Note: the PDK is modified. The flow below ran on ASAP7 with modified .lib files, in which the cells' delays, pin capacitances and power were randomly rescaled. The results are therefore not those of the original ASAP7. The other PDK files (.lef, .gds, wire RC) are unchanged.

## config.mk

```make
export PLATFORM = asap7
export DESIGN_NAME = pipe_hazard_ctrl
export DESIGN_NICKNAME = d
export VERILOG_FILES = /design/src/rtl/pipe_ctrl_pkg.sv /design/src/rtl/pipe_hazard_ctrl_lu_detect.sv /design/src/rtl/pipe_hazard_ctrl.sv
export SDC_FILE = /design/constraint.sdc
export NUM_CORES = 1
export LEC_CHECK = 0
export BUFFER_PORTS_ARGS = -buffer_cell BUFx3_ASAP7_75t_R
export CORE_MARGIN = 2
export CORE_UTILIZATION = 36
export CORNER = TC
export DETAILED_ROUTE_END_ITERATION = 10
export GPL_ROUTABILITY_DRIVEN = 0
export PLACE_DENSITY = 0.86
export SLEW_MARGIN = 20
export SYNTH_ARGS = -nofsm -noshare
export SYNTH_HDL_FRONTEND = slang
export SYNTH_HIERARCHICAL = 1
export SYNTH_MINIMUM_KEEP_SIZE = 0
export SYNTH_SLANG_ARGS = --single-unit
export TC_NLDM_LIB_FILES = /design/modified/asap7sc7p5t_AO_RVT_TT_nldm_211120.lib /design/modified/asap7sc7p5t_INVBUF_RVT_TT_nldm_220122.lib /design/modified/asap7sc7p5t_OA_RVT_TT_nldm_211120.lib /design/modified/asap7sc7p5t_SIMPLE_RVT_TT_nldm_211120.lib /design/modified/asap7sc7p5t_SEQ_RVT_TT_nldm_220123.lib
```

## constraint.sdc

```tcl
# times in ps, capacitances in fF
create_clock -name clk -period 535 [get_ports clk]
set_clock_uncertainty 10 [all_clocks]
set_input_delay 133.75 -clock clk [delete_from_list [all_inputs] [get_ports clk]]
set_output_delay 133.75 -clock clk [all_outputs]
set_load 2 [all_outputs]
```

## src/rtl/pipe_ctrl_pkg.sv

```systemverilog
// Shared types for the pipeline hazard controller: FSM states, rule tags and
// the grouped hold/flush control bundle.
package pipe_ctrl_pkg;

    localparam int REG_AW_DEF = 5;
    localparam int CNT_W_DEF  = 32;

    typedef enum logic {
        RUN     = 1'b0,
        MC_WAIT = 1'b1
    } state_e;

    // Which priority rule produced this cycle's controls; drives the counters.
    typedef enum logic [2:0] {
        RULE_NONE     = 3'd0,
        RULE_MEM      = 3'd1,
        RULE_MC_HOLD  = 3'd2,
        RULE_MC_DONE  = 3'd3,
        RULE_MC_START = 3'd4,
        RULE_BRANCH   = 3'd5,
        RULE_LU       = 3'd6
    } rule_e;

    typedef struct packed {
        logic pc_hold;
        logic ifid_hold;
        logic idex_hold;
        logic exmem_hold;
        logic memwb_hold;
        logic ifid_flush;
        logic idex_flush;
        logic exmem_flush;
        logic memwb_flush;
    } bubble_ctrl_t;

    localparam bubble_ctrl_t CTRL_NONE = 9'b0_0000_0000;

endpackage

```

## src/rtl/pipe_hazard_ctrl_lu_detect.sv

```systemverilog
// Combinational load-use comparator: EX load whose rd feeds a source the ID
// instruction actually reads.
module lu_detect #(
    parameter int REG_AW = 5
) (
    input  logic [REG_AW-1:0] id_rs1,
    input  logic [REG_AW-1:0] id_rs2,
    input  logic              id_rs1_used,
    input  logic              id_rs2_used,
    input  logic              id_have_inst,
    input  logic [REG_AW-1:0] ex_rd,
    input  logic              ex_mem_read,
    output logic              hazard
);

    assign hazard = ex_mem_read & (ex_rd != {REG_AW{1'b0}}) & id_have_inst &
                    ((id_rs1_used & (id_rs1 == ex_rd)) |
                     (id_rs2_used & (id_rs2 == ex_rd)));

endmodule

```

## src/rtl/pipe_hazard_ctrl.sv

```systemverilog
// Prioritised stall/flush sequencer for the 5-stage pipeline.
// Performance counters are built only when PIPE_HAZARD_CTRL_PERF_EN is defined.
module pipe_hazard_ctrl
    import pipe_ctrl_pkg::*;
#(
    parameter int REG_AW = REG_AW_DEF,
    parameter int CNT_W  = CNT_W_DEF
) (
    input  logic              clk,
    input  logic              rst,
    input  logic [REG_AW-1:0] id_rs1,
    input  logic [REG_AW-1:0] id_rs2,
    input  logic              id_rs1_used,
    input  logic              id_rs2_used,
    input  logic              id_have_inst,
    input  logic [REG_AW-1:0] ex_rd,
    input  logic              ex_mem_read,
    input  logic              ex_branch_taken,
    input  logic              ex_mc_valid,
    input  logic              mc_done,
    input  logic              mem_req,
    input  logic              mem_ready,
    output logic              mc_start,
    output logic              pc_hold,
    output logic              ifid_hold,
    output logic              idex_hold,
    output logic              exmem_hold,
    output logic              memwb_hold,
    output logic              ifid_flush,
    output logic              idex_flush,
    output logic              exmem_flush,
    output logic              memwb_flush,
    output logic [CNT_W-1:0]  lu_cnt,
    output logic [CNT_W-1:0]  mc_cnt,
    output logic [CNT_W-1:0]  mem_cnt,
    output logic [CNT_W-1:0]  flush_cnt
);

    state_e       state_q, state_d;
    logic         done_seen_q, done_seen_d;
    logic         lu_hazard;
    logic         mc_start_s;
    bubble_ctrl_t ctrl_s;
    rule_e        rule_s;

    lu_detect #(.REG_AW(REG_AW)) u_lu_detect (
        .id_rs1       (id_rs1),
        .id_rs2       (id_rs2),
        .id_rs1_used  (id_rs1_used),
        .id_rs2_used  (id_rs2_used),
        .id_have_inst (id_have_inst),
        .ex_rd        (ex_rd),
        .ex_mem_read  (ex_mem_read),
        .hazard       (lu_hazard)
    );

    // State and pending-done flag register.
    always_ff @(posedge clk) begin
        if (rst) begin
            state_q     <= RUN;
            done_seen_q <= 1'b0;
        end else begin
            state_q     <= state_d;
            done_seen_q <= done_seen_d;
        end
    end

    // Priority rules: first matching condition sets controls and next state.
    always_comb begin
        ctrl_s      = CTRL_NONE;
        rule_s      = RULE_NONE;
        mc_start_s  = 1'b0;
        state_d     = state_q;
        done_seen_d = done_seen_q;
        if (mem_req & ~mem_ready) begin
            rule_s             = RULE_MEM;
            ctrl_s.pc_hold     = 1'b1;
            ctrl_s.ifid_hold   = 1'b1;
            ctrl_s.idex_hold   = 1'b1;
            ctrl_s.exmem_hold  = 1'b1;
            ctrl_s.memwb_flush = 1'b1;
            // A done pulse hidden behind the memory stall must not be lost.
            if ((state_q == MC_WAIT) & mc_done) begin
                done_seen_d = 1'b1;
            end else begin
                done_seen_d = done_seen_q;
            end
        end else if (state_q == MC_WAIT) begin
            if (~(mc_done | done_seen_q)) begin
                rule_s             = RULE_MC_HOLD;
                ctrl_s.pc_hold     = 1'b1;
                ctrl_s.ifid_hold   = 1'b1;
                ctrl_s.idex_hold   = 1'b1;
                ctrl_s.exmem_flush = 1'b1;
            end else begin
                rule_s      = RULE_MC_DONE;
                state_d     = RUN;
                done_seen_d = 1'b0;
            end
        end else if (ex_mc_valid) begin
            rule_s             = RULE_MC_START;
            mc_start_s         = 1'b1;
            ctrl_s.pc_hold     = 1'b1;
            ctrl_s.ifid_hold   = 1'b1;
            ctrl_s.idex_hold   = 1'b1;
            ctrl_s.exmem_flush = 1'b1;
            state_d            = MC_WAIT;
        end else if (ex_branch_taken) begin
            rule_s            = RULE_BRANCH;
            ctrl_s.ifid_flush = 1'b1;
            ctrl_s.idex_flush = 1'b1;
        end else if (lu_hazard) begin
            rule_s            = RULE_LU;
            ctrl_s.pc_hold    = 1'b1;
            ctrl_s.ifid_hold  = 1'b1;
            ctrl_s.idex_flush = 1'b1;
        end else begin
            rule_s = RULE_NONE;
        end
    end

    // Output gating: everything low in reset, flush overrides hold.
    always_comb begin
        mc_start    = ~rst & mc_start_s;
        pc_hold     = ~rst & ctrl_s.pc_hold;
        ifid_hold   = ~rst & ctrl_s.ifid_hold  & ~ctrl_s.ifid_flush;
        idex_hold   = ~rst & ctrl_s.idex_hold  & ~ctrl_s.idex_flush;
        exmem_hold  = ~rst & ctrl_s.exmem_hold & ~ctrl_s.exmem_flush;
        memwb_hold  = ~rst & ctrl_s.memwb_hold & ~ctrl_s.memwb_flush;
        ifid_flush  = ~rst & ctrl_s.ifid_flush;
        idex_flush  = ~rst & ctrl_s.idex_flush;
        exmem_flush = ~rst & ctrl_s.exmem_flush;
        memwb_flush = ~rst & ctrl_s.memwb_flush;
    end

`ifdef PIPE_HAZARD_CTRL_PERF_EN
    logic [CNT_W-1:0] lu_cnt_q, lu_cnt_d;
    logic [CNT_W-1:0] mc_cnt_q, mc_cnt_d;
    logic [CNT_W-1:0] mem_cnt_q, mem_cnt_d;
    logic [CNT_W-1:0] flush_cnt_q, flush_cnt_d;

    function automatic logic [CNT_W-1:0] sat_inc(input logic [CNT_W-1:0] v, input logic en);
        if (en & ~(&v)) begin
            return v + {{(CNT_W-1){1'b0}}, 1'b1};
        end else begin
            return v;
        end
    endfunction

    // Saturating per-rule cycle counters.
    always_comb begin
        lu_cnt_d    = sat_inc(lu_cnt_q,    rule_s == RULE_LU);
        mc_cnt_d    = sat_inc(mc_cnt_q,    (rule_s == RULE_MC_HOLD) | (rule_s == RULE_MC_START));
        mem_cnt_d   = sat_inc(mem_cnt_q,   rule_s == RULE_MEM);
        flush_cnt_d = sat_inc(flush_cnt_q, rule_s == RULE_BRANCH);
    end

    // Counter registers.
    always_ff @(posedge clk) begin
        if (rst) begin
            lu_cnt_q    <= {CNT_W{1'b0}};
            mc_cnt_q    <= {CNT_W{1'b0}};
            mem_cnt_q   <= {CNT_W{1'b0}};
            flush_cnt_q <= {CNT_W{1'b0}};
        end else begin
            lu_cnt_q    <= lu_cnt_d;
            mc_cnt_q    <= mc_cnt_d;
            mem_cnt_q   <= mem_cnt_d;
            flush_cnt_q <= flush_cnt_d;
        end
    end

    assign lu_cnt    = rst ? {CNT_W{1'b0}} : lu_cnt_q;
    assign mc_cnt    = rst ? {CNT_W{1'b0}} : mc_cnt_q;
    assign mem_cnt   = rst ? {CNT_W{1'b0}} : mem_cnt_q;
    assign flush_cnt = rst ? {CNT_W{1'b0}} : flush_cnt_q;
`else
    assign lu_cnt    = {CNT_W{1'b0}};
    assign mc_cnt    = {CNT_W{1'b0}};
    assign mem_cnt   = {CNT_W{1'b0}};
    assign flush_cnt = {CNT_W{1'b0}};
`endif

endmodule

```

## asap7_excerpts/config.mk

```make
# Some lines of asap7/config.mk
# The design's config.mk overrides what is set with ?=.
export DONT_USE_CELLS          = *x1p*_ASAP7* *xp*_ASAP7*
export DONT_USE_CELLS          += SDF* ICG*
export PLACE_DENSITY ?= 0.60
export MIN_ROUTING_LAYER       ?= M2
export MIN_CLK_ROUTING_LAYER   ?= M4
export MAX_ROUTING_LAYER       ?= M7
```

## asap7_excerpts/tech.lef

```lef
# Some lines of asap7/lef/asap7_tech_1x_201209.lef
LAYER M2
  TYPE ROUTING ;
  DIRECTION HORIZONTAL ;
  WIDTH 0.018 ;
  PITCH 0.045 0.036 ;
END M2
LAYER M3
  TYPE ROUTING ;
  DIRECTION VERTICAL ;
  PITCH 0.036 ;
  WIDTH 0.018 ;
END M3
LAYER M4
  TYPE ROUTING ;
  DIRECTION HORIZONTAL ;
  PITCH 0.048 ;
  WIDTH 0.024 ;
END M4
LAYER M5
  TYPE ROUTING ;
  DIRECTION VERTICAL ;
  PITCH 0.048 ;
  WIDTH 0.024 ;
END M5
LAYER M6
  TYPE ROUTING ;
  DIRECTION HORIZONTAL ;
  PITCH 0.064 ;
  WIDTH 0.032 ;
END M6
LAYER M7
  TYPE ROUTING ;
  DIRECTION VERTICAL ;
  PITCH 0.064 ;
  WIDTH 0.032 ;
  TYPE ROUTING ;
  DIRECTION VERTICAL ;
END M7
# Some lines of asap7/lef/asap7sc7p5t_28_R_1x_220121a.lef
SITE asap7sc7p5t
  CLASS CORE ;
  SIZE 0.054 BY 0.270 ;
END asap7sc7p5t
```

## asap7_excerpts/setRC.tcl

```tcl
# Some lines of asap7/setRC.tcl
# kohm/um and fF/um, for estimates until the routed wires are extracted.
set_layer_rc -layer M2 -resistance 4.62311E-02 -capacitance 1.84542E-01
set_layer_rc -layer M3 -resistance 3.63251E-02 -capacitance 1.53955E-01
set_layer_rc -layer M4 -resistance 2.03083E-02 -capacitance 1.89434E-01
set_layer_rc -layer M5 -resistance 1.93005E-02 -capacitance 1.71593E-01
set_layer_rc -layer M6 -resistance 1.18619E-02 -capacitance 1.76146E-01
set_layer_rc -layer M7 -resistance 1.25311E-02 -capacitance 1.47030E-01
set_wire_rc -signal -resistance 3.23151E-02 -capacitance 1.73323E-01
set_wire_rc -clock -resistance 5.13971E-02 -capacitance 1.44549E-01
```

## asap7_excerpts/modified/cells.lib

```liberty
/* Modified .lib (not the original ASAP7 values) */
/* Excerpt of the modified library that the flow read. It holds, for a selection of cell families,
   the type with the most total area after synthesis of run 1. Some cells of the worst setup path
   after synthesis of run 1 are included. Delay tables are given for some arcs of that path, cut to
   the rows and columns near its slews and loads. Where several tables fit an arc's edges, the
   slowest sets its delay; tables that set no delay on this path are left out. The other tables are
   samples, cut to their first index points. Units and nominal conditions, the same in each file,
   are given once. Everything else is left out. */
/* /design/modified/asap7sc7p5t_AO_RVT_TT_nldm_211120.lib (modified) */
library (asap7sc7p5t_AO_RVT_TT_nldm_211120) {
  delay_model : table_lookup;
  capacitive_load_unit (1,ff);
  leakage_power_unit : "1pW";
  time_unit : "1ps";
  voltage_unit : "1V";
  nom_voltage : 0.7;
  lu_table_template (delay_template_7x7_x1) {
    variable_1 : input_net_transition;
    variable_2 : total_output_net_capacitance;
  }
  cell (AO31x2_ASAP7_75t_R) {
    area : 0.23328;
    leakage_power () {
      value : 578.848;
    }
    pin (Y) {
      direction : output;
      function : "(A1 * A2 * A3) + (B)";
      timing () {
        related_pin : "A1";
        timing_sense : positive_unate;
        timing_type : combinational;
        cell_rise (delay_template_7x7_x1) {
          index_1 ("5, 10");
          index_2 ("1.44, 2.88");
          values ( \
            "18.1065, 21.3373", \
            "19.2917, 22.5159" \
          );
        }
      }
    }
    pin (A1) {
      direction : input;
      capacitance : 0.963577;
    }
    pin (A2) {
      direction : input;
      capacitance : 0.896918;
    }
    pin (A3) {
      direction : input;
      capacitance : 0.887966;
    }
    pin (B) {
      direction : input;
      capacitance : 0.793244;
    }
  }
}
/* /design/modified/asap7sc7p5t_INVBUF_RVT_TT_nldm_220122.lib (modified) */
library (asap7sc7p5t_INVBUF_RVT_TT_nldm_211120) {
  lu_table_template (delay_template_7x7_x1) {
    variable_1 : input_net_transition;
    variable_2 : total_output_net_capacitance;
  }
  power_lut_template (power_template_7x7_x1) {
    variable_1 : input_transition_time;
    variable_2 : total_output_net_capacitance;
  }
  cell (BUFx2_ASAP7_75t_R) {
    area : 0.0729;
    leakage_power () {
      value : 335.608;
    }
    pin (Y) {
      direction : output;
      function : "A";
      timing () {
        related_pin : "A";
        timing_sense : positive_unate;
        timing_type : combinational;
        cell_rise (delay_template_7x7_x1) {
          index_1 ("10, 20, 40");
          index_2 ("1.44, 2.88");
          values ( \
            "19.1276, 22.4455", \
            "22.4298, 25.7702", \
            "27.9054, 31.3504" \
          );
        }
      }
      internal_power () {
        related_pin : "A";
        rise_power (power_template_7x7_x1) {
          index_1 ("5, 10");
          index_2 ("1.44, 2.88");
          values ( \
            "0.338896, 0.355103", \
            "0.331789, 0.34665" \
          );
        }
      }
    }
    pin (A) {
      direction : input;
      capacitance : 0.502222;
    }
  }
  cell (INVx1_ASAP7_75t_R) {
    area : 0.04374;
    leakage_power () {
      value : 80.3193;
    }
    pin (Y) {
      direction : output;
      function : "!A";
      timing () {
        related_pin : "A";
        timing_sense : negative_unate;
        timing_type : combinational;
        cell_rise (delay_template_7x7_x1) {
          index_1 ("5, 10, 20");
          index_2 ("0.72, 1.44, 2.88");
          values ( \
            "5.87108, 8.36506, 13.2392", \
            "7.39446, 9.87351, 14.716", \
            "9.85422, 12.9783, 17.9899" \
          );
        }
      }
    }
    pin (A) {
      direction : input;
      capacitance : 0.663323;
    }
  }
}
/* /design/modified/asap7sc7p5t_OA_RVT_TT_nldm_211120.lib (modified) */
library (asap7sc7p5t_OA_RVT_TT_nldm_211120) {
  lu_table_template (delay_template_7x7_x1) {
    variable_1 : input_net_transition;
    variable_2 : total_output_net_capacitance;
  }
  cell (OA21x2_ASAP7_75t_R) {
    area : 0.10206;
    leakage_power () {
      value : 311.188;
    }
    pin (Y) {
      direction : output;
      function : "(A1 * B) + (A2 * B)";
      timing () {
        related_pin : "A1";
        timing_sense : positive_unate;
        timing_type : combinational;
        cell_rise (delay_template_7x7_x1) {
          index_1 ("5, 10, 20");
          index_2 ("1.44, 2.88");
          values ( \
            "23.7694, 27.9254", \
            "25.4833, 29.6364", \
            "29.2137, 33.3037" \
          );
        }
      }
    }
    pin (A1) {
      direction : input;
      capacitance : 0.477028;
    }
    pin (A2) {
      direction : input;
      capacitance : 0.503006;
    }
    pin (B) {
      direction : input;
      capacitance : 0.492482;
    }
  }
  cell (OA31x2_ASAP7_75t_R) {
    area : 0.2187;
    pin (Y) {
      direction : output;
      function : "(A1 * B1) + (A2 * B1) + (A3 * B1)";
      timing () {
        related_pin : "A3";
        timing_sense : positive_unate;
        timing_type : combinational;
        cell_rise (delay_template_7x7_x1) {
          index_1 ("10, 20");
          index_2 ("1.44, 2.88");
          values ( \
            "29.8523, 34.2833", \
            "33.2176, 37.6047" \
          );
        }
      }
    }
    pin (A1) {
      direction : input;
      capacitance : 0.75831;
    }
    pin (A2) {
      direction : input;
      capacitance : 0.762233;
    }
    pin (A3) {
      direction : input;
      capacitance : 0.91473;
    }
    pin (B1) {
      direction : input;
      capacitance : 0.431548;
    }
  }
}
/* /design/modified/asap7sc7p5t_SIMPLE_RVT_TT_nldm_211120.lib (modified) */
library (asap7sc7p5t_SIMPLE_RVT_TT_nldm_211120) {
  lu_table_template (delay_template_7x7_x1) {
    variable_1 : input_net_transition;
    variable_2 : total_output_net_capacitance;
  }
  power_lut_template (power_template_7x7_x1) {
    variable_1 : input_transition_time;
    variable_2 : total_output_net_capacitance;
  }
  cell (AND3x1_ASAP7_75t_R) {
    area : 0.08748;
    leakage_power () {
      value : 171.292;
    }
    pin (Y) {
      direction : output;
      function : "(A * B * C)";
      timing () {
        related_pin : "C";
        timing_sense : positive_unate;
        timing_type : combinational;
        cell_rise (delay_template_7x7_x1) {
          index_1 ("10, 20");
          index_2 ("0.72, 1.44");
          values ( \
            "19.1847, 22.1411", \
            "20.5683, 23.517" \
          );
        }
      }
    }
    pin (A) {
      direction : input;
      capacitance : 0.607448;
    }
    pin (B) {
      direction : input;
      capacitance : 0.569605;
    }
    pin (C) {
      direction : input;
      capacitance : 0.568859;
    }
  }
  cell (AND4x1_ASAP7_75t_R) {
    area : 0.10206;
    pin (Y) {
      direction : output;
      function : "(A * B * C * D)";
      timing () {
        related_pin : "D";
        timing_sense : positive_unate;
        timing_type : combinational;
        cell_rise (delay_template_7x7_x1) {
          index_1 ("10, 20");
          index_2 ("0.72, 1.44");
          values ( \
            "24.0926, 27.379", \
            "25.3238, 28.6048" \
          );
        }
      }
    }
    pin (A) {
      direction : input;
      capacitance : 0.612459;
    }
    pin (B) {
      direction : input;
      capacitance : 0.569097;
    }
    pin (C) {
      direction : input;
      capacitance : 0.565783;
    }
    pin (D) {
      direction : input;
      capacitance : 0.584812;
    }
  }
  cell (OR5x2_ASAP7_75t_R) {
    area : 0.13122;
    leakage_power () {
      value : 312.029;
    }
    pin (Y) {
      direction : output;
      function : "(A) + (B) + (C) + (D) + (E)";
      timing () {
        related_pin : "A";
        timing_sense : positive_unate;
        timing_type : combinational;
        cell_rise (delay_template_7x7_x1) {
          index_1 ("5, 10, 20");
          index_2 ("1.44, 2.88");
          values ( \
            "14.7679, 17.4124", \
            "16.0526, 18.6399", \
            "18.6994, 21.3271" \
          );
        }
      }
    }
    pin (A) {
      direction : input;
      capacitance : 0.527447;
    }
    pin (B) {
      direction : input;
      capacitance : 0.478868;
    }
    pin (C) {
      direction : input;
      capacitance : 0.476987;
    }
    pin (D) {
      direction : input;
      capacitance : 0.478535;
    }
    pin (E) {
      direction : input;
      capacitance : 0.516317;
    }
  }
  cell (TIELOx1_ASAP7_75t_R) {
    area : 0.04374;
    leakage_power () {
      value : 2.46683;
    }
    pin (L) {
      direction : output;
      function : "0";
    }
  }
  cell (XNOR2x1_ASAP7_75t_R) {
    area : 0.17496;
    leakage_power () {
      value : 455.402;
    }
    pin (Y) {
      direction : output;
      function : "(A * B) + (!A * !B)";
      timing () {
        related_pin : "B";
        timing_sense : positive_unate;
        timing_type : combinational;
        when : "A";
        cell_rise (delay_template_7x7_x1) {
          index_1 ("5, 10, 20");
          index_2 ("0.72, 1.44");
          values ( \
            "18.9785, 21.0166", \
            "20.1008, 22.1372", \
            "22.3722, 24.3604" \
          );
        }
      }
      internal_power () {
        related_pin : "B";
        when : "!A";
        rise_power (power_template_7x7_x1) {
          index_1 ("5, 10, 20");
          index_2 ("0.72, 1.44");
          values ( \
            "0.365968, 0.368124", \
            "0.362932, 0.364771", \
            "0.359588, 0.361105" \
          );
        }
      }
    }
    pin (A) {
      direction : input;
      capacitance : 1.30682;
    }
    pin (B) {
      direction : input;
      capacitance : 1.30406;
    }
  }
}
/* /design/modified/asap7sc7p5t_SEQ_RVT_TT_nldm_220123.lib (modified) */
library (asap7sc7p5t_SEQ_RVT_TT_nldm_220123) {
  lu_table_template (delay_template_7x7) {
    variable_1 : input_net_transition;
    variable_2 : total_output_net_capacitance;
  }
  power_lut_template (passive_power_template_7x1) {
    variable_1 : input_transition_time;
  }
  cell (DFFHQNx1_ASAP7_75t_R) {
    area : 0.2916;
    leakage_power () {
      value : 312.442;
    }
    pin (QN) {
      direction : output;
      function : "IQN";
      timing () {
        related_pin : "CLK";
        timing_sense : non_unate;
        timing_type : rising_edge;
        cell_rise (delay_template_7x7) {
          index_1 ("5, 10");
          index_2 ("0.72, 1.44, 2.88");
          values ( \
            "52.5119, 57.9695, 66.8583", \
            "54.4447, 59.9085, 68.7991" \
          );
        }
      }
    }
    pin (CLK) {
      direction : input;
      capacitance : 0.394031;
      internal_power () {
        when : "(!D * !QN)";
        fall_power (passive_power_template_7x1) {
          index_1 ("5, 10");
          values ( \
            "0.602529, 0.598925" \
          );
        }
      }
    }
    pin (D) {
      direction : input;
      capacitance : 0.463822;
    }
    ff (IQN,IQNN) {
      clocked_on : "CLK";
      next_state : "!D";
    }
  }
}
```

The following results are with the modified .lib, not the original.
The excerpt's cells in the synthesized netlist of run 1
Instances and area
  BUFx2: count 132, area of all instances 9.623 sq um
  XNOR2x1: count 8, area of all instances 1.400 sq um
  DFFHQNx1: count 2, area of all instances 0.583 sq um
  AND3x1: count 5, area of all instances 0.437 sq um
  OA21x2: count 3, area of all instances 0.306 sq um
  INVx1: count 6, area of all instances 0.262 sq um
  AO31x2: count 1, area of all instances 0.233 sq um
  OA31x2: count 1, area of all instances 0.219 sq um
  AND4x1: count 2, area of all instances 0.204 sq um
  OR5x2: count 1, area of all instances 0.131 sq um
  TIELOx1: count 1, area of all instances 0.044 sq um
  other types (10): count 15, area of all instances 1.706 sq um
  total: count 177, area of all instances 15.149 sq um

Cell delays on the worst setup path before layout of run 1
OpenSTA, ideal clock, no wires.
Start of the path
  kind: input to output
  arrival at the input port: 133.8 ps
Arc by arc
  XNOR2x1: pins B->Y, transitions rise->rise, slew at the input 0.0 ps, fanout 1, load capacitance 0.58 fF, arc delay 17.5 ps, arrival at the output 151.2 ps
  AND4x1: pins D->Y, transitions rise->rise, slew at the input 12.2 ps, fanout 1, load capacitance 0.57 fF, arc delay 23.7 ps, arrival at the output 174.9 ps
  AND3x1: pins C->Y, transitions rise->rise, slew at the input 10.6 ps, fanout 1, load capacitance 0.47 fF, arc delay 18.2 ps, arrival at the output 193.1 ps
  OA21x2: pins A1->Y, transitions rise->rise, slew at the input 8.5 ps, fanout 2, load capacitance 1.10 fF, arc delay 24.0 ps, arrival at the output 217.1 ps
  AND3x1: pins C->Y, transitions rise->rise, slew at the input 12.2 ps, fanout 1, load capacitance 0.91 fF, arc delay 20.3 ps, arrival at the output 237.4 ps
  OA31x2: pins A3->Y, transitions rise->rise, slew at the input 12.3 ps, fanout 2, load capacitance 2.50 fF, arc delay 33.9 ps, arrival at the output 271.3 ps
  BUFx2: pins A->Y, transitions rise->rise, slew at the input 20.5 ps, fanout 1, load capacitance 2.00 fF, arc delay 23.9 ps, arrival at the output 295.2 ps
End of the path
  arrival time: 295.2 ps
  data required time: 391.2 ps
  setup slack: 96.1 ps

The following results are with the modified .lib, not the original.
==> out/metrics.cfg, run 1 <==
[timing]
worstMarginPinSlew_ps=66.5
period_minus_slack_ps=457
whs_ps=86.6
fin_setup_tns_ps=0
relSlewSlack=0.792
fin_crit_sh=0.854
fmax_ghz=2.19
hold_violations=0
grt_setup_unrepaired=false
setup_violations=0
maxSlewViolCount=0

[setup_path]
worst_ep_arrival_time_ps=313
start_kind=input port
slowest_delay_ps=31
crit_slowest_cell=OA31x2
r2r_slack_ps=351
r2r-start=state_q
worstPathMaxFanout=3
cp_cell_sequence=BUFx3, XNOR2x1, AND4x1, AND3x1, OA21x2, AND3x1, OA31x2, BUFx3
criticalPathCategory=in -> out
crit_required_ps=391
r2r_end=state_q
crit_start=ex_rd[3]
critPathCaptureType=output port
rr_worst_depth=3

[place]
dpl_cell_area_sq_um=15.3
port-buffer-count=34
hpwl_microns=478

[synth]
ys_types=21
synthAdderAreaFrac=0
syn_area_sq_um=15.1
synth-simple-area-share=0.105
yosysWarnings=33
synth_xor_area_frac=0.114
syn_area_per_cell_sq_um=0.0856
synth_seq_cells=2
ys_seq_area_frac=0.0385
synth_comb_area_leader=buffers and inverters
syn_inst=177
synth_compound_area_frac=0.0731

[finish]
finalInstanceArea_sq_um=15.5
syn_to_final_growth_pct=2.40
layout-drive-gt1-share=0.263
fillers=251
fin_nets=237
final_util=0.389
antenna_cells=0

[global_routing]
track_usage=0.0494
grt_max_degree=8
grt_pass1_wl_microns=662
overflow=0
grt_pass1_vias=1023

[drt]
vias=971
drt_iter0_drc=1
wl_m3_microns=174
wl_microns=484
antenna_violating_nets_post_route=0
wire_per_inst_microns=1.90
m2_length_microns=132
wl_m4_microns=108
avgViaCountPerCell=3.81
top_layer_used=M5
firstDrtPassIters=2
drc=0

[pwr]
internal_power_uw=32.7
p_sw_uw=21.6
p_seq_frac=0.105
power_density_nw_per_um2=3500
combPwrFrac=0.655
leakage_nw=18.0
clkPwrFrac=0.239
finalPower_uw=54.3
swShare=0.398
irDropWorstVdd_v=0.000754

[die]
start_util=0.380
die_h_microns=10.5
pin_count=164
placementRows=23
die_area_sq_um=110
core-area_sq_um=39.9
die_w_microns=10.5

[cts]
cts_htree_levels=1
post-cts-setup-buffers=0
cts_resized=0
cts_tree=built
root_buffer=BUFx2
cts.sinks=2
cts_hold_buf=0
clockBufferDepth=2
cts.clk_slew.worst_paths_ps=7
numCtsBuffers=3
clock_latency_ps=32

[min_path]
hold_class=reg -> reg
hold_path_depth=2
min_from=done_seen_q
min_to=done_seen_q

[job]
maxCapViolCount=0

[outcome]
outcome=finished, final reports clean

## cell usage in the layout (no fill, tap or decap)
| cell | count |
|---|---|
| AND2x4 | 1 |
| OA211x2 | 2 |
| DFFHQNx1 | 2 |
| AND4x1 | 2 |
| AND3x1 | 5 |
| AND4x2 | 2 |
| BUFx2 | 3 |
| TIELOx1 | 129 |
| XNOR2x1 | 8 |
| OR2x2 | 1 |
| OAI21x1 | 1 |
| BUFx3 | 34 |
| XNOR2x2 | 2 |
| OA21x2 | 3 |
| OR3x1 | 1 |
| AND2x2 | 3 |
| INVx1 | 6 |
| INVx3 | 1 |
| AO31x2 | 1 |
| OA31x2 | 1 |
| OR5x2 | 1 |
## sequential cells by signal, indices dropped and copies added, names as in the netlist
register and flops:
state_q 1, done_seen_q 1
## final cells by class
type                            count  area, sq um  area share
Clock buffer                        3        0.219      0.0141
Tie cell                          129         5.64       0.364
Inverter                            7        0.335      0.0216
Tap cell                           46         1.34      0.0865
Multi-Input combinational cell     34         4.42       0.285
Timing Repair Buffer               34         2.97       0.192
Sequential cell                     2        0.583      0.0376
## kinds of logic (layout without fill, tap and decap cells)
group,Yosys count,count (layout)
flip-flops,2,2
AO/OA/AOI/OAI,8,8
buffers and inverters,140,44
other,1,129
XOR/XNOR,10,10
AND/OR/NAND/NOR,16,16
## worst max path at each step
| stage | slack, ps | to | cells after the start |
|---|---|---|---|
| 2_1_floorplan | 96 | pc_hold | 7 |
| 6_report | 78 | pc_hold | 8 |
| 5_1_grt | 72 | ifid_hold | 8 |
| 3_5_place_dp | 77 | ifid_hold | 8 |
| 4_1_cts | 77 | ifid_hold | 8 |
| 3_3_place_gp | 78 | ifid_hold | 8 |
## routing by layer
layer	global-route usage	up-vias
M1	-	342
M3	0.0798	177
M7	0	-
M6	0	0
M4	0.0612	82
M5	0.0420	0
M2	0.0683	370
## synthesized netlist by cell type
library cell	instances	area, sq um
OA211x2	2	0.233
OR3x1	1	0.0875
AND2x4	1	0.146
OA21x2	3	0.306
AND4x2	2	0.233
INVx3	1	0.0729
AND2x2	3	0.262
OR2x2	1	0.0875
OAI21x1	1	0.117
OR5x2	1	0.131
AND4x1	2	0.204
BUFx6f	1	0.146
TIELOx1	1	0.0437
XNOR2x1	8	1.40
AO31x2	1	0.233
XNOR2x2	2	0.321
OA31x2	1	0.219
INVx1	6	0.262
BUFx2	132	9.62
AND3x1	5	0.437
DFFHQNx1	2	0.583
## power by group through the flow
stage          clock [mW]  sequential, mW  combinational, mW
6_report           0.0130         0.00572             0.0356
2_1_floorplan           0         0.00575             0.0509
4_1_cts            0.0133         0.00573             0.0340
3_5_place_dp            0         0.00580             0.0340
3_3_place_gp            0         0.00578             0.0339
5_1_grt            0.0137         0.00575             0.0374
## per-stage QoR
stage | setup slack, ps | cells
after floorplan | 96.1 | 305
after global placement | 77.6 | 252
after detailed placement | 77.4 | 252
after CTS | 77.4 | 255
after global routing | 71.9 | 255
final | 78.0 | 255
## critical path: cells and delay by family
kind / cells / cell delay [ps]
buf+inv: 2 / 37
simple gates: 3 / 64
compound gates: 2 / 56
xor+xnor: 1 / 21
(Power assumes the default switching activity.)
==> run 2, diff against run 1 <==
Settings changed: ABC_AREA set to 1, CORE_UTILIZATION 36 to 37, PLACE_DENSITY 0.86 to 0.85, SLEW_MARGIN 20 to 15.
The following results are with the modified .lib, not the original.
==> run 2 against run 1 <==
Effect of this change: utilization is 0.61 points higher; first-iteration DRC count grew to 4.0 times the previous value; worst hold slack lost 27 ps; total power grew 1.9%; wire length is 1.2% higher; sequential share of layout area down 0.30 points; final cell count up 5.5%; sequential power is 3% lower; global-route usage decreased by 0.11 points; combinational power is 3% higher; clock-buffer cell count did not move; setup slack better by 37 ps.
==> out/metrics.cfg, run 2 <==
[timing]
setup_violations=0  ; unchanged
fin_setup_tns_ps=0  ; unchanged
fin_crit_sh=0.786  ; was 0.854
period_minus_slack_ps=420  ; was 457 ps
grt_setup_unrepaired=false  ; unchanged
whs_ps=60.0  ; was 86.6 ps
relSlewSlack=0.823  ; was 0.792
hold_violations=0  ; unchanged
maxSlewViolCount=0  ; unchanged
fmax_ghz=2.38  ; was 2.19 GHz
worstMarginPinSlew_ps=56.7  ; was 66.5 ps

[cts]
cts_resized=0  ; unchanged
cts_hold_buf=0  ; unchanged
cts.clk_slew.worst_paths_ps=7  ; about the same
clock_latency_ps=33  ; was 32 ps
cts_htree_levels=1  ; unchanged
cts_tree=built  ; unchanged
clockBufferDepth=2  ; unchanged
cts.sinks=2  ; unchanged
post-cts-setup-buffers=0  ; unchanged
numCtsBuffers=3  ; unchanged
root_buffer=BUFx2  ; unchanged

[synth]
synth_ff_type=DFFHQNx1  ; unchanged
synthMostInstantiatedCell=BUFx2  ; unchanged
synthArstFlopShare=0  ; unchanged
syn_inst=188  ; was 177
ys_seq_area_frac=0.0357  ; was 0.0385
netlist.top_cell.by_area=BUFx2  ; unchanged
synth_xor_area_frac=0.107  ; was 0.114
ys_types=20  ; was 21
syn_area_per_cell_sq_um=0.0870  ; was 0.0856 sq um
synth_comb_area_leader=buffers and inverters  ; unchanged
synth_seq_cells=2  ; unchanged
synthTopCellsByArea=BUFx2, XOR2x1, NOR2x1  ; was BUFx2, XNOR2x1, DFFHQNx1
yosysWarnings=33  ; unchanged
synth.top_cell.area_share=0.584  ; was 0.635
synthAdderAreaFrac=0  ; unchanged
synth_common_cells=BUFx2, NOR2x1, XOR2x1, AOI21x1, INVx1  ; was BUFx2, XNOR2x1, INVx1, AND3x1
synth-simple-area-share=0.165  ; was 0.105
syn_area_sq_um=16.4  ; was 15.1 sq um
synth_compound_area_frac=0.0677  ; was 0.0731

[die]
die_w_microns=10.6  ; was 10.5 microns
die_h_microns=10.6  ; was 10.5 microns
placementRows=24  ; was 23
start_util=0.383  ; was 0.380
core-area_sq_um=42.7  ; was 39.9 sq um
pin_count=164  ; unchanged
die_area_sq_um=113  ; was 110 sq um

[setup_path]
crit_required_ps=391  ; about the same
start_kind=input port  ; unchanged
worst_ep_arrival_time_ps=277  ; was 313 ps
worstPathMaxFanout=3  ; unchanged
critPathCaptureType=output port  ; unchanged
crit_slowest_cell=BUFx3  ; was OA31x2
criticalPathCategory=in -> out  ; unchanged
slowest_delay_ps=23  ; was 31 ps
cp_cell_sequence=BUFx3, XOR2x1, NOR2x1, NAND3x1, AOI21x1, INVx1, NOR2x1, AOI21x1, AOI21x1, BUFx3  ; was BUFx3, XNOR2x1, AND4x1, AND3x1, OA21x2, AND3x1, OA31x2, BUFx3
crit_top_cell=AOI21x1

[finish]
final_util=0.395  ; was 0.389
multiInputGateArea_sq_um=5.55  ; was 4.42 sq um
fillers=245  ; was 251
ff_latch_area_sq_um=0.583  ; unchanged
layout-drive-gt1-share=0.213  ; was 0.263
largestRegisters=done_seen_q x1, state_q x1  ; unchanged
final_cell_mix=TIELOx1, BUFx3, NOR2x1  ; was TIELOx1, BUFx3, XNOR2x1
syn_to_final_growth_pct=3.03  ; was 2.40%
antenna_cells=0  ; unchanged
final_common_cell=TIELOx1  ; unchanged
fin_nets=249  ; was 237

[pwr]
leakage_nw=18.9  ; was 18.0 nW
finalPower_uw=55.3  ; was 54.3 uW
internal_power_uw=31.3  ; was 32.7 uW
p_seq_frac=0.100  ; was 0.105
clkPwrFrac=0.235  ; was 0.239
combPwrFrac=0.665  ; was 0.655
swShare=0.435  ; was 0.398
p_sw_uw=24.0  ; was 21.6 uW
irDropWorstVdd_v=0.000444  ; was 0.000754 V
power_density_nw_per_um2=3280  ; was 3500 nW/um^2

[drt]
antenna_violating_nets_post_route=0  ; unchanged
avgViaCountPerCell=3.67  ; was 3.81
wire_per_inst_microns=1.82  ; was 1.90 microns
drt_iter0_drc=4  ; was 1
firstDrtPassIters=2  ; unchanged
vias=987  ; was 971
drc=0  ; unchanged
wl_microns=490  ; was 484 microns

[global_routing]
grt_pass1_vias=1063  ; was 1023
grt_max_degree=6  ; was 8
overflow=0  ; unchanged
grt_pass1_wl_microns=671  ; was 662 microns
track_usage=0.0483  ; was 0.0494

[place]
hpwl_microns=487  ; was 478 microns
port-buffer-count=34  ; unchanged

[min_path]
hold_class=reg -> reg  ; unchanged

[job]
maxCapViolCount=0  ; unchanged

[outcome]
outcome=finished, final reports clean  ; unchanged

[run 2: final cells by class]
cell class,instances,share of cell area
inverter,10,0.0285
tap,48,0.0830
tie,129,0.335
sequential,2,0.0346
multi-input combinational,43,0.330
timing repair buffer,34,0.176
clock buffer,3,0.0130
[run 2: logic make-up (layout without fill, tap and decap cells)]
kind of cell | count (synthesis) | after routing
other | 1 | 129
AO/OA/AOI/OAI | 9 | 9
AND/OR/NAND/NOR | 24 | 24
XOR/XNOR | 10 | 10
flip-flops | 2 | 2
buffers and inverters | 142 | 47
[run 2: final timing paths]
kind | startpoint | endpoint | slack (ps) | depth (start not counted)
hold reg to reg | done_seen_q | done_seen_q | 60 | 3
setup reg to reg | state_q | state_q | 372 | 3
hold / removal | done_seen_q | done_seen_q | 60 | 3
setup / recovery | ex_rd[3] | pc_hold | 115 | 10
[run 2: power groups by stage]
| stage | logic [mW] | registers [mW] | clock network (mW) |
|---|---|---|---|
| final | 0.0368 | 0.00553 | 0.0130 |
| after global routing | 0.0389 | 0.00556 | 0.0135 |
| after CTS | 0.0354 | 0.00553 | 0.0132 |
| after detailed placement | 0.0354 | 0.00561 | 0 |
| after global placement | 0.0352 | 0.00559 | 0 |
| after floorplan | 0.0513 | 0.00555 | 0 |
[run 2: layer usage]
layer | track usage | vias up | wire length (microns)
M5 | 0.0324 | 0 | 73
M7 | 0 | - | 0
M4 | 0.0552 | 93 | 104
M6 | 0 | 0 | 0
M1 | - | 358 | -
M3 | 0.0899 | 177 | 195
M2 | 0.0636 | 359 | 118
[run 2: through the flow]
step,instance area (sq um),setup slack (ps),instances
2_1_floorplan,22.0,136,316
3_3_place_gp,16.6,114,266
3_5_place_dp,16.6,113,266
4_1_cts,16.9,113,269
5_1_grt,16.9,106,269
6_report,16.9,115,269
[run 2: worst max-delay path, delay by kind of cell]
kind | cells | cell delay, ps
buf+inv | 3 | 50
compound gates | 3 | 35
simple gates | 3 | 34
xor+xnor | 1 | 23
==> run 3, diff against run 2 <==
Settings changed: CORE_UTILIZATION 37 to 35, PLACE_DENSITY 0.85 to 0.81.
Clock period 535 ps to 390 ps, I/O delays scaled along.
The following results are with the modified .lib, not the original.
==> run 3 against run 2 <==
Effect of this change: non-clock buffer count unchanged; sequential share of layout area stayed put; highest routed layer unchanged; largest power group unchanged; utilization decreased by 0.95 points; first-iteration DRC count down 25%; wire length is 0.41% higher; die area up 3.5%; worst hold slack got worse by 0.44 ps; clock-buffer cell count unchanged.
==> out/metrics.cfg, run 3 (synthesis results as in run 2) <==
[setup_path]
start_kind=input port  ; unchanged
critical_path_depth=10  ; unchanged
crit_slowest_cell=BUFx3  ; unchanged
cp_top_family=buffers and inverters  ; unchanged
worstPathMaxFanout=3  ; unchanged
crit_required_ps=283  ; was 391 ps
r2r_slack_ps=227  ; was 372 ps
rr_worst_depth=3  ; unchanged
worst_ep_arrival_time_ps=240  ; was 277 ps
cp_num_buf_inv=3  ; unchanged
cp_cell_sequence=BUFx3, XOR2x1, NOR2x1, NAND3x1, AOI21x1, INVx1, NOR2x1, AOI21x1, AOI21x1, BUFx3  ; unchanged
slowest_delay_ps=23  ; about the same
critPathCaptureType=output port  ; unchanged
criticalPathCategory=in -> out  ; unchanged
crit_top_cell=AOI21x1  ; unchanged

[drt]
wl_microns=492  ; was 490 microns
avgViaCountPerCell=3.78  ; was 3.67
drt_iter0_drc=3  ; was 4
firstDrtPassIters=2  ; unchanged
drc=0  ; unchanged
antenna_violating_nets_post_route=0  ; unchanged
vias=1017  ; was 987
wire_per_inst_microns=1.83  ; was 1.82 microns

[pwr]
leakage_nw=18.9  ; unchanged
irDropWorstVdd_v=0.000629  ; was 0.000444 V
power_density_nw_per_um2=4510  ; was 3280 nW/um^2
finalPower_uw=75.9  ; was 55.3 uW

[cts]
clockBufferDepth=2  ; unchanged
numCtsBuffers=3  ; unchanged
cts_hold_buf=0  ; unchanged
cts.sinks=2  ; unchanged
root_buffer=BUFx2  ; unchanged
post-cts-setup-buffers=0  ; unchanged
cts_resized=0  ; unchanged
cts.clk_slew.worst_paths_ps=7  ; about the same
cts_htree_levels=1  ; unchanged
cts_tree=built  ; unchanged
clock_latency_ps=33  ; about the same

[finish]
fin_nets=249  ; unchanged
syn_to_final_growth_pct=3.03  ; unchanged
antenna_cells=0  ; unchanged
layout-drive-gt1-share=0.213  ; unchanged
largestRegisters=done_seen_q x1, state_q x1  ; unchanged
final_cell_mix=TIELOx1, BUFx3, NOR2x1  ; unchanged
final_common_cell=TIELOx1  ; unchanged

[global_routing]
track_usage=0.0490  ; was 0.0483
grt_max_degree=6  ; unchanged
grt_pass1_wl_microns=703  ; was 671 microns
grt_pass1_vias=1079  ; was 1063
overflow=0  ; unchanged

[job]
maxCapViolCount=0  ; unchanged

[min_path]
hold_path_depth=3  ; unchanged
hold_class=reg -> reg  ; unchanged

[timing]
setup_violations=0  ; unchanged
relSlewSlack=0.825  ; was 0.823
layout_setup_ws_ps=42.7  ; was 115 ps
worstMarginPinSlew_ps=55.9  ; was 56.7 ps
maxSlewViolCount=0  ; unchanged
grt_setup_unrepaired=false  ; unchanged
whs_ps=59.6  ; was 60.0 ps
fin_setup_tns_ps=0  ; unchanged
fin_crit_sh=0.891
period_minus_slack_ps=347
hold_violations=0  ; unchanged
fmax_ghz=2.88

[die]
pin_count=164  ; unchanged
core-area_sq_um=43.7  ; was 42.7 sq um
die_h_microns=10.8  ; was 10.6 microns
die_w_microns=10.8  ; was 10.6 microns
die_area_sq_um=117  ; was 113 sq um
start_util=0.374  ; was 0.383
placementRows=24  ; unchanged

[outcome]
outcome=finished, final reports clean  ; unchanged

[place]
hpwl_microns=496  ; was 487 microns
post-place-ws_ps=40.3  ; was 113 ps
port-buffer-count=34  ; unchanged

## run 3: power by group
part	switching, mW	internal [mW]	total, mW
clock	0.00304	0.0149	0.0180
sequential	0.000504	0.00706	0.00757
combinational	0.0295	0.0209	0.0504
total	0.0330	0.0429	0.0759
## run 3: worst paths after layout
check | from | end
setup / recovery | ex_rd[0] | pc_hold
hold / removal | done_seen_q | done_seen_q
hold reg to reg | done_seen_q | done_seen_q
setup reg to reg | state_q | state_q
## run 3: layout make-up
class / instances / area (sq um)
fillers: 255 / 26.9
clock buffers: 3 / 0.219
flip-flops and latches: 2 / 0.583
multi-input cells: 43 / 5.55
well taps: 48 / 1.40
repair buffers: 34 / 2.97
inverters: 10 / 0.481
tie cells: 129 / 5.64
## run 3: through the flow
step                       util  cell area (sq um)  instances
after floorplan               -               22.0        316
after global placement    0.380               16.6        266
after detailed placement  0.380               16.6        266
after CTS                 0.385               16.9        269
after global routing      0.385               16.9        269
final                     0.385               16.9        269
## run 3: worst reg2reg max path: stages (launching register included)
cell      delay, ps
DFFHQNx1         73
INVx2            24
AOI21x1          22
OAI21x1          17
## run 3: per-layer routing
metal	global-route usage	up-vias	routed length, microns
M1	-	357	-
M2	0.0625	384	124
M3	0.0830	181	189
M4	0.0581	95	102
M5	0.0447	0	76
M6	0	0	0
M7	0	-	0
